===== src/rtl/ram_bist_ctrl.sv =====
// RAM built-in self-test controller: writes a pattern, reads it back, then repeats with the
// inverted pattern, counting read-back mismatches and remembering the first failing address.
module ram_bist_ctrl #(
  parameter int                    DATA_WIDTH = 8,
  parameter int                    ADDR_WIDTH = 4,
  parameter logic [DATA_WIDTH-1:0] PATTERN    = 8'hA5
) (
  input  logic                  clk,
  input  logic                  reset,
  input  logic                  start,
  input  logic [DATA_WIDTH-1:0] data_out,
  output logic [DATA_WIDTH-1:0] data_in,
  output logic [ADDR_WIDTH-1:0] address,
  output logic                  write_enb,
  output logic                  read_enb,
  output logic                  busy,
  output logic                  done,
  output logic                  pass,
  output logic [7:0]            err_count,
  output logic [ADDR_WIDTH-1:0] first_fail_addr
);

  localparam logic [2:0] S_IDLE  = 3'd0;
  localparam logic [2:0] S_WR0   = 3'd1;
  localparam logic [2:0] S_RD0   = 3'd2;
  localparam logic [2:0] S_WR1   = 3'd3;
  localparam logic [2:0] S_RD1   = 3'd4;
  localparam logic [2:0] S_CHECK = 3'd5;

  localparam logic [ADDR_WIDTH-1:0] LAST_ADDR = '1;

  logic [2:0]            state_q, state_d;
  logic [ADDR_WIDTH-1:0] addr_q, addr_d;
  logic [ADDR_WIDTH-1:0] addr_out_q, addr_out_d;
  logic [DATA_WIDTH-1:0] data_in_q, data_in_d;
  logic                  we_q, we_d;
  logic                  re_q, re_d;
  logic                  busy_q, busy_d;
  logic                  done_q, done_d;
  logic                  pass_q, pass_d;
  logic [7:0]            err_q, err_d;
  logic [ADDR_WIDTH-1:0] ffa_q, ffa_d;
  logic                  cmp_valid_q, cmp_valid_d;
  logic [DATA_WIDTH-1:0] exp_q, exp_d;
  logic [ADDR_WIDTH-1:0] cmp_addr_q, cmp_addr_d;
  logic                  last_addr;
  logic                  mismatch;

  function automatic logic [DATA_WIDTH-1:0] pattern_at(input logic [ADDR_WIDTH-1:0] a,
                                                       input logic inv);
    logic [DATA_WIDTH-1:0] v;
    v = PATTERN ^ DATA_WIDTH'(a);
    return inv ? ~v : v;
  endfunction

  assign last_addr = (addr_q == LAST_ADDR);

  always_comb begin
    state_d = state_q;
    addr_d  = addr_q;
    case (state_q)
      S_IDLE: begin
        if (start) begin
          state_d = S_WR0;
          addr_d  = '0;
        end
      end
      S_WR0: begin
        addr_d = addr_q + ADDR_WIDTH'(1);
        if (last_addr) state_d = S_RD0;
      end
      S_RD0: begin
        addr_d = addr_q + ADDR_WIDTH'(1);
        if (last_addr) state_d = S_WR1;
      end
      S_WR1: begin
        addr_d = addr_q + ADDR_WIDTH'(1);
        if (last_addr) state_d = S_RD1;
      end
      S_RD1: begin
        addr_d = addr_q + ADDR_WIDTH'(1);
        if (last_addr) state_d = S_CHECK;
      end
      S_CHECK: begin
        state_d = S_IDLE;
        addr_d  = '0;
      end
      default: begin
        state_d = S_IDLE;
        addr_d  = '0;
      end
    endcase
  end

  // Strobes are registered from the next state so every RAM-facing output comes off a flop.
  always_comb begin
    we_d       = (state_d == S_WR0) || (state_d == S_WR1);
    re_d       = (state_d == S_RD0) || (state_d == S_RD1);
    busy_d     = (state_d != S_IDLE);
    addr_out_d = (we_d || re_d) ? addr_d : '0;
    data_in_d  = we_d ? pattern_at(addr_d, state_d == S_WR1) : '0;
  end

  // The read issued last cycle returns data now; compare it one cycle later regardless of state.
  always_comb begin
    cmp_valid_d = re_q;
    exp_d       = pattern_at(addr_out_q, state_q == S_RD1);
    cmp_addr_d  = addr_out_q;
    mismatch    = cmp_valid_q && (data_out != exp_q);
    err_d       = err_q;
    ffa_d       = ffa_q;
    done_d      = done_q;
    pass_d      = pass_q;
    if ((state_q == S_IDLE) && start) begin
      err_d  = '0;
      ffa_d  = '0;
      done_d = 1'b0;
      pass_d = 1'b0;
    end else if (mismatch) begin
      if (err_q != 8'hFF) err_d = err_q + 8'd1;
      if (err_q == 8'd0)  ffa_d = cmp_addr_q;
    end
    if (state_q == S_CHECK) begin
      done_d = 1'b1;
      pass_d = (err_d == 8'd0);
    end
  end

  always_ff @(posedge clk or negedge reset) begin
    if (!reset) begin
      state_q     <= S_IDLE;
      addr_q      <= '0;
      addr_out_q  <= '0;
      data_in_q   <= '0;
      we_q        <= 1'b0;
      re_q        <= 1'b0;
      busy_q      <= 1'b0;
      done_q      <= 1'b0;
      pass_q      <= 1'b0;
      err_q       <= '0;
      ffa_q       <= '0;
      cmp_valid_q <= 1'b0;
      exp_q       <= '0;
      cmp_addr_q  <= '0;
    end else begin
      state_q     <= state_d;
      addr_q      <= addr_d;
      addr_out_q  <= addr_out_d;
      data_in_q   <= data_in_d;
      we_q        <= we_d;
      re_q        <= re_d;
      busy_q      <= busy_d;
      done_q      <= done_d;
      pass_q      <= pass_d;
      err_q       <= err_d;
      ffa_q       <= ffa_d;
      cmp_valid_q <= cmp_valid_d;
      exp_q       <= exp_d;
      cmp_addr_q  <= cmp_addr_d;
    end
  end

  assign data_in         = data_in_q;
  assign address         = addr_out_q;
  assign write_enb       = we_q;
  assign read_enb        = re_q;
  assign busy            = busy_q;
  assign done            = done_q;
  assign pass            = pass_q;
  assign err_count       = err_q;
  assign first_fail_addr = ffa_q;

endmodule


===== config.mk =====
export PLATFORM = ihp-sg13g2
export DESIGN_NAME = ram_bist_ctrl
export DESIGN_NICKNAME = d
export VERILOG_FILES = /design/src/rtl/ram_bist_ctrl.sv
export SDC_FILE = /design/constraint.sdc
export NUM_CORES = 1
export LEC_CHECK = 0
export ABC_AREA = 1
export BUFFER_PORTS_ARGS = -buffer_cell sg13g2_buf_2
export CORE_MARGIN = 24
export CORE_UTILIZATION = 55
export CTS_BUF_LIST = sg13g2_buf_16
export DETAILED_ROUTE_END_ITERATION = 7
export GPL_TIMING_DRIVEN = 0
export PLACE_DENSITY = 0.83
export SLEW_MARGIN = 20
export SYNTH_ARGS = -nofsm -noshare
export SYNTH_HDL_FRONTEND = slang
export SYNTH_SLANG_ARGS = --single-unit

===== constraint.sdc =====
create_clock -name clk -period 1.45 [get_ports clk]
set_clock_uncertainty 0.1 [all_clocks]
set_input_delay 0.2175 -clock clk [delete_from_list [all_inputs] [get_ports clk]]
set_output_delay 0.2175 -clock clk [all_outputs]
set_load 0.1 [all_outputs]

==> out/metrics.yaml, run 1 <==
outcome: "complete, no violations"
rows: 20
arrival_ns: 1.32
gr-usage-metal4: 0
critical_path.most_common_cell: "nand2_1"
grt_max_degree: 9
maxCapViolCount: 0
finalMaxSlewViolations: 0
ys_seq_area_frac: 0.612
detail-route-antenna-nets: 0
grt_pass1_vias: 1529
synthTopCellsByArea: "dfrbpq_1 61%, nand2_1 8.5%, inv_1 5.4%"
synth_area_um2: 3600
layout_commonest_cell: "nand2_1"
io_pins: 40
power_density_nw_per_um2: 827
peakVddDrop_v: 0.00443
ctsRootBufferMaster: "buf_16"
htreeDepth: 3
clock.fmax_mhz: 724
synth_cells: 215
leakagePower_nw: 134
nets: 295
antenna_found_initial: 0
die_width_um: 129
endpoint_kind: "register"
crit_path_cell_trace: "inv_2 -> nand2_1 -> nand2_1 -> nand2_1 -> nor2_2 -> nand2_2 -> nand3_1 -> inv_2 -> nand2b_1 -> a21oi_1 -> nand2_1 -> nor2b_1 -> nand2_1 -> nand2_1"
grt_util_all_layers: 0.0517
crit_buf_inv: 2
fin_crit_sh: 0.952
cts_tree: "built"
dieArea_um2: 16600
overflow: 0
drive_above_1_share: 0.267
maxSlewHeadroom: 0.855
cts_buffer_depth: 2
p_total_mw: 3.77
post-place-ws_ns: -0.00270
tightest_slew_ns: 0.364
diodes: 0
vias: 1536
syn_avg_cell_area_um2: 16.8
routabilityCongestion: 0.466
metal3_usage: 0.0740
drcViolationCount: 0
hold_violations: 0
drv_fanout: 0
cts_inserted_buffers: 9
layout_setup_ws_ns: 0.0690
drt-initial-drc-count: 57
ys_types: 24
slowest_stage: "dfrbpq_2"
use_metal2: 0.141
die_h_um: 129
synth_top_area_cell: "dfrbpq_1"
grt_pass1_wl_um: 9290
hpwl_um: 4620
start_kind: "register"
cts_sinks: 45
synth_nets: 226
critPathKind: "reg2reg"
max_stage_delay_ns: 0.19
dr.pass1.iters: 4
wl_um: 6100
path_clk_slew_ns: 0.02
via_per_inst: 5.39
worstPathMaxFanout: 5
ys_seq_elements: 45
post_drt_wl_per_cell_um: 21.4
netlist.area_leader.share: 0.612
initial_core_util: 0.591
taps: 0
core_um2: 6100
cp_top_family: "simple AND/OR/NAND/NOR gates"
hold_path_class: "reg2reg"
finalSetupViolCount: 0
grt-busiest-layer: "Metal2"
most-common-layout-cells: "41 x nand2_1, 40 x buf_2, 39 x dfrbpq_1, 37 x inv_1, 20 x buf_1"
syn_to_final_growth_pct: 26.7
numPortBuffers: 39
post-route-min-period_ns: 1.38
ys_warn_count: 1
insertion_delay_ns: 0.16
critPathRequiredTime_ns: 1.39
-- registers in the layout, summed over array words and instances, names as in the netlist --
name / count
err_count: 8
data_in: 6
exp_q: 6
addr_q: 4
address: 4
cmp_addr_q: 4
first_fail_addr: 4
state_q: 3
busy: 1
cmp_valid_q: 1
done: 1
pass: 1
read_enb: 1
write_enb: 1
-- cells in the mapped netlist --
master,n
dfrbpq_1,45
nand2_1,42
inv_1,36
nor2_1,20
o21ai_1,8
nor3_1,7
xnor2_1,7
a21oi_1,6
nand2_2,5
nand2b_1,5
a21o_1,4
nand3_1,4
nor2_2,4
buf_1,3
nand4_1,3
nor2b_1,3
nor4_1,3
a22oi_1,2
inv_2,2
xor2_1,2
and2_1,1
inv_4,1
nand3b_1,1
nor3_2,1
-- kinds of logic (layout without fill, tap and decap cells) --
| logic type | Yosys count | after routing | synth area share |
|---|---|---|---|
| xor+xnor | 9 | 9 | 0.0363 |
| compound gates | 20 | 20 | 0.0554 |
| simple gates | 99 | 99 | 0.229 |
| flops | 45 | 45 | 0.612 |
| buf+inv | 42 | 112 | 0.0675 |
-- routing by layer --
layer	wire, um	up-vias	share of wire
Metal3	2430	39	0.40
Metal1	-	842	-
Metal2	3460	651	0.57
Metal5	48	-	0.0079
Metal4	155	4	0.025
-- power by group --
part	total, mW	internal, mW	switching, mW
Combinational	0.670	0.163	0.507
Clock	1.28	0.906	0.369
Sequential	1.83	1.77	0.0549
-- layout make-up --
| cell class | instances | area (um^2) |
|---|---|---|
| inverter | 39 | 225 |
| multi-input combinational | 128 | 1180 |
| clock buffer | 9 | 408 |
| sequential | 45 | 2220 |
| clock inverter | 3 | 16.3 |
| fill | 245 | 1530 |
| timing repair buffer | 58 | 501 |
| buffer | 3 | 21.8 |
-- per-stage QoR --
stage | hold slack, ns | TNS, ns | cell area, um^2 | instances | utilization
floorplan | 0.167 | 0 | 3610 | 215 | -
global placement | 0.0955 | 0 | 3960 | 254 | 0.649
detailed placement | 0.0956 | -0.00270 | 4020 | 262 | 0.659
CTS | 0.101 | 0 | 4440 | 274 | 0.729
global route | 0.104 | -0.0657 | 4560 | 285 | 0.749
finish | 0.102 | 0 | 4560 | 285 | 0.749
-- what timing repair did --
action	in CTS	in global routing
resized for setup	0	12
hold buffers	0	0
setup buffers	0	12
endpoints found under the setup margin	0	5
-- worst register-to-register path: cells and delay by family, from the launching register on --
kind	cells	stage delay, ns
flops	1	0.19
simple gates	11	0.73
compound gates	1	0.11
buf+inv	2	0.12
-- path summary, 6_finish.rpt --
check                                    from                      to  slack (ns)  depth (start not counted)
max reg2reg                exp_q[6]$_DFF_PN0_        pass$_DFFE_PN0P_        0.07                         14
max                        exp_q[6]$_DFF_PN0_        pass$_DFFE_PN0P_        0.07                         14
max in group asynchronous               reset      exp_q[1]$_DFF_PN0_        0.40                          4
min in group asynchronous               reset  err_count[7]$_DFF_PN0_        0.28                          2
min reg2reg                read_enb$_DFF_PN0_   cmp_valid_q$_DFF_PN0_        0.10                          0
min                        read_enb$_DFF_PN0_   cmp_valid_q$_DFF_PN0_        0.10                          0
Power figures use the tool's default switching activity.
==> inputs of run 2 (changes only) <==
--- a/config.mk
+++ b/config.mk
@@ -8,11 +8,12 @@
 export ABC_AREA = 1
 export BUFFER_PORTS_ARGS = -buffer_cell sg13g2_buf_2
 export CORE_MARGIN = 24
-export CORE_UTILIZATION = 55
+export CORE_UTILIZATION = 50
 export CTS_BUF_LIST = sg13g2_buf_16
+export CTS_CLUSTER_DIAMETER = 50
 export DETAILED_ROUTE_END_ITERATION = 7
 export GPL_TIMING_DRIVEN = 0
-export PLACE_DENSITY = 0.83
+export PLACE_DENSITY = 0.77
 export SLEW_MARGIN = 20
 export SYNTH_ARGS = -nofsm -noshare
 export SYNTH_HDL_FRONTEND = slang
==> run 2 against run 1 <==
Non-clock buffer count rose by 1. Clock power barely moved. Die area rose by 6.2%. Largest power group unchanged.
==> out/metrics.yaml, run 2 (same netlist as run 1, synthesis figures left out) <==
outcome: "complete, no violations"
overflow: 0
drive_above_1_share: 0.272
wl_metal4_um: 152
worstPathMaxFanout: 3
grt_pass1_wl_um: 9650
layout_setup_ws_ns: 0.101
layout_commonest_cell: "inv_1"
r2r_end: "data_in[2]$_DFF_PN0_"
rsz0062_at_grt: "yes"
die_h_um: 133
post_drt_wl_per_cell_um: 22.0
cp-endpoint: "data_in[2]$_DFF_PN0_"
routabilityCongestion: 0.500
clock.fmax_mhz: 741
detail-route-antenna-nets: 0
dr.pass1.iters: 4
fin_crit_sh: 0.930
via_per_inst: 5.34
r2r_slack_ns: 0.10
routed-wl-metal3_um: 2540
post-route-util: 0.686
cts_inserted_buffers: 9
max_stage_delay_ns: 0.19
cp_top_family: "simple AND/OR/NAND/NOR gates"
core_um2: 6710
grt_max_degree: 9
vias: 1550
grt_util_all_layers: 0.0505
design_area_um2: 4600
slowest_stage: "dfrbpq_2"
cts_buffer_depth: 2
p_total_mw: 3.80
antenna_found_initial: 0
hold_violations: 0
cts_tree: "built"
metal2Wirelength_um: 3690
cp_num_cells: 13
dieArea_um2: 17700
start_kind: "register"
most-common-layout-cells: "41 x inv_1, 40 x dfrbpq_1, 39 x buf_2, 37 x nand2_1, 22 x buf_1"
nets: 296
diodes: 0
syn_to_final_growth_pct: 27.8
critPathLaunch: "addr_q[1]$_DFF_PN0_"
htreeDepth: 3
peakVddDrop_v: 0.00351
crit_buf_inv: 5
tightest_slew_ns: 0.415
post-route-min-period_ns: 1.35
initial_core_util: 0.537
finalMaxSlewViolations: 0
maxSlewHeadroom: 0.835
numPortBuffers: 39
wl_um: 6380
maxCapViolCount: 0
filler_cell_count: 325
taps: 0
critPathRequiredTime_ns: 1.38
ff2ff_path_depth: 13
grt_pass1_vias: 1488
ctsRootBufferMaster: "buf_16"
post-place-ws_ns: -0.00792
leakagePower_nw: 164
drcViolationCount: 0
path_clk_slew_ns: 0.02
rows: 21
critPathKind: "reg2reg"
drv_fanout: 0
placed_area_um2: 4020
arrival_ns: 1.28
cts_sinks: 45
cts-hold-fix-buffers: 0
rr_startpoint: "addr_q[1]$_DFF_PN0_"
fin_setup_tns_ns: 0
drt-initial-drc-count: 97
power_density_nw_per_um2: 826
endpoint_kind: "register"
io_pins: 40
die_width_um: 133
insertion_delay_ns: 0.16
hpwl_um: 4660
finalSetupViolCount: 0
largest_reg_flops: 8
crit_path_cell_trace: "nand2_2 -> nor2_2 -> inv_2 -> nor2_2 -> inv_1 -> nor2_2 -> inv_1 -> a22oi_1 -> inv_2 -> nor2_2 -> nand2_2 -> buf_4 -> o21ai_1"
critical_path.most_common_cell: "nor2_2"
hold_path_class: "reg2reg"
## run 2: worst min path at each step
stage                             from                        endpoint  slack (ns)  cells after the start
2_1_floorplan  cmp_addr_q[0]$_DFF_PN0_  first_fail_addr[0]$_DFFE_PN0P_        0.17                      2
3_3_place_gp        read_enb$_DFF_PN0_           cmp_valid_q$_DFF_PN0_        0.09                      0
3_5_place_dp        read_enb$_DFF_PN0_           cmp_valid_q$_DFF_PN0_        0.11                      0
4_1_cts             read_enb$_DFF_PN0_           cmp_valid_q$_DFF_PN0_        0.12                      0
5_1_grt             read_enb$_DFF_PN0_           cmp_valid_q$_DFF_PN0_        0.13                      0
6_report            read_enb$_DFF_PN0_           cmp_valid_q$_DFF_PN0_        0.12                      0
## run 2: power breakdown
group | total [mW] | switching [mW] | internal (mW)
clock network | 1.30 | 0.384 | 0.915
logic | 0.673 | 0.507 | 0.167
registers | 1.83 | 0.0554 | 1.77
total | 3.80 | 0.946 | 2.85
## run 2: final cells by class
class,count,area (um^2),area share
clock buffer,9,408,0.0887
buffer,3,21.8,0.00473
multi-input combinational,128,1190,0.259
sequential,45,2210,0.481
timing repair buffer,59,506,0.110
inverter,39,225,0.0489
clock inverter,7,38.1,0.00828
## run 2: through the flow
stage | hold slack, ns | instances
3_5_place_dp | 0.105 | 262
2_1_floorplan | 0.167 | 215
3_3_place_gp | 0.0941 | 254
5_1_grt | 0.128 | 290
4_1_cts | 0.120 | 278
6_report | 0.118 | 290
## run 2: metal layers
metal / up-vias / global-route usage / part of all wire
Metal5: - / 0 / 0
Metal4: 0 / 0 / 0.024
Metal3: 26 / 0.0702 / 0.40
Metal2: 678 / 0.140 / 0.58
Metal1: 846 / - / -
## run 2: timing repair
item,4_1_cts,5_1_grt
gates resized for setup,0,15
setup buffers,0,12
setup endpoints to repair,0,5
==> inputs of run 3 (changes only) <==
--- a/config.mk
+++ b/config.mk
@@ -7,7 +7,7 @@
 export LEC_CHECK = 0
 export ABC_AREA = 1
 export BUFFER_PORTS_ARGS = -buffer_cell sg13g2_buf_2
-export CORE_MARGIN = 24
+export CORE_MARGIN = 35
 export CORE_UTILIZATION = 50
 export CTS_BUF_LIST = sg13g2_buf_16
 export CTS_CLUSTER_DIAMETER = 50
==> run 3 against run 2 <==
Maximum frequency fell by 5.7%. Critical path depth increased by 3. Global-route usage is 1.3 points lower. Routed wire length grew 9.4%. Power rose by 1.6%. First-iteration DRC count increased by 16%. Cell count rose by 1.4%. Combinational power up 10%. Via count is 0.26% higher. Sequential power hardly changed. Sequential cell count stayed put.
==> out/metrics.yaml, run 3 (same netlist as run 1, synthesis figures left out) <==
p_total_mw: 3.86
multi_input_area_um2: 1230
critPathLaunch: "exp_q[6]$_DFF_PN0_"
filler_cell_count: 313
ctsRootBufferMaster: "buf_16"
fin_setup_tns_ns: 0
cts_buffer_depth: 2
worstPathMaxFanout: 5
hpwl_um: 5220
cts_sinks: 45
ff2ff_path_depth: 16
die_h_um: 155
routabilityCongestion: 0.493
drv_fanout: 0
critPathRequiredTime_ns: 1.39
grt_max_degree: 9
vias: 1554
power_density_nw_per_um2: 827
initial_core_util: 0.537
detail-route-antenna-nets: 0
peakVddDrop_v: 0.00605
drt-initial-drc-count: 113
endpoint_kind: "register"
cts_tree: "built"
dr.pass1.iters: 4
diodes: 0
numPortBuffers: 39
layout_commonest_cell: "inv_1"
rsz0062_at_grt: "yes"
seqCellArea_um2: 2210
arrival_ns: 1.37
cp-endpoint: "pass$_DFFE_PN0P_"
grt_pass1_wl_um: 9800
wl_um: 6980
finalMaxSlewViolations: 0
leakagePower_nw: 160
r2r_slack_ns: 0.02
cts_inserted_buffers: 9
nets: 300
htreeDepth: 3
instances_no_fill: 294
io_pins: 40
place_inst: 262
die_width_um: 155
rr_startpoint: "exp_q[6]$_DFF_PN0_"
drcViolationCount: 0
syn_to_final_growth_pct: 29.6
rows: 21
post-route-min-period_ns: 1.43
drive_above_1_share: 0.303
path_clk_slew_ns: 0.02
insertion_delay_ns: 0.16
finalSetupViolCount: 0
antenna_found_initial: 0
critPathKind: "reg2reg"
cts-hold-fix-buffers: 0
outcome: "complete, no violations"
post_drt_wl_per_cell_um: 23.7
core_um2: 6710
r2r_end: "pass$_DFFE_PN0P_"
fin_crit_sh: 0.986
most-common-layout-cells: "41 x inv_1, 40 x dfrbpq_1, 40 x buf_2, 34 x nand2_1, 26 x buf_1"
maxCapViolCount: 0
grt_pass1_vias: 1486
largest_reg_flops: 8
start_kind: "register"
overflow: 0
maxSlewHeadroom: 0.865
taps: 0
max_stage_delay_ns: 0.19
critical_path.most_common_cell: "nand2_1"
hold_path_class: "reg2reg"
grt_util_all_layers: 0.0375
via_per_inst: 5.29
hold_violations: 0
clock.fmax_mhz: 699
crit_path_cell_trace: "inv_2 -> nand2_1 -> nand2_1 -> nand2_2 -> nor2_2 -> nand2_2 -> nand3_1 -> inv_2 -> nand2b_1 -> nand2_1 -> nand2_2 -> nor2_2 -> nand2_2 -> nor2_2 -> nand2_1 -> nand2_1"
dieArea_um2: 24000
tightest_slew_ns: 0.338
slowest_stage: "dfrbpq_2"
-- run 3: cell count changes in the layout (fill, tap and decap cells not counted), sizes merged --
cell,previous run,this run
buf,71,75
-- run 3: final cells by class --
| cell class | count | share of cell area |
|---|---|---|
| clock buffers | 9 | 0.0874 |
| multi-input cells | 128 | 0.264 |
| repair buffers | 63 | 0.113 |
| plain buffers | 3 | 0.00466 |
| inverters | 39 | 0.0482 |
| flip-flops and latches | 45 | 0.474 |
| clock inverters | 7 | 0.00816 |
-- run 3: where the power goes --
part | total, mW | internal (mW) | switching, mW
sequential | 1.83 | 1.77 | 0.0587
clock | 1.29 | 0.915 | 0.375
combinational | 0.740 | 0.189 | 0.550
-- run 3: worst min-delay path by stage --
| stage | startpoint | endpoint | slack, ns | cells past startpoint |
|---|---|---|---|---|
| 2_1_floorplan | cmp_addr_q[0]$_DFF_PN0_ | first_fail_addr[0]$_DFFE_PN0P_ | 0.17 | 2 |
| 3_3_place_gp | read_enb$_DFF_PN0_ | cmp_valid_q$_DFF_PN0_ | 0.09 | 0 |
| 3_5_place_dp | read_enb$_DFF_PN0_ | cmp_valid_q$_DFF_PN0_ | 0.1 | 0 |
| 4_1_cts | read_enb$_DFF_PN0_ | cmp_valid_q$_DFF_PN0_ | 0.11 | 0 |
| 5_1_grt | read_enb$_DFF_PN0_ | cmp_valid_q$_DFF_PN0_ | 0.12 | 0 |
| 6_report | read_enb$_DFF_PN0_ | cmp_valid_q$_DFF_PN0_ | 0.10 | 0 |
-- run 3: layer usage --
layer / routed length, um / GRT usage / part of all wire
Metal2: 3990 / 0.0954 / 0.57
Metal3: 2840 / 0.0584 / 0.41
Metal4: 152 / 0 / 0.022
Metal5: 0 / 0 / 0
-- run 3: critical path: cells and delay by family (launching register included) --
| family | cells | cell delay (ns) |
|---|---|---|
| and+or+nand+nor | 14 | 0.88 |
| buffers and inverters | 2 | 0.14 |
| DFF | 1 | 0.19 |
-- run 3: repair_timing --
action                                  in CTS  in global routing
cloned                                       0                  0
resized for setup                            2                 24
hold endpoints to repair                     0                  0
pin swaps                                    0                 15
endpoints found under the setup margin       1                  3
setup buffers                                0                 16
-- run 3: stage by stage --
step	util	hold WS, ns	area, um^2	worst slack [ns]
floorplan	-	0.167	3610	0.0130
global placement	0.590	0.0942	3960	0.0147
detailed placement	0.599	0.0953	4020	-0.0468
CTS	0.666	0.105	4470	0.0222
global route	0.696	0.117	4670	-0.0586
finish	0.696	0.101	4670	0.0202
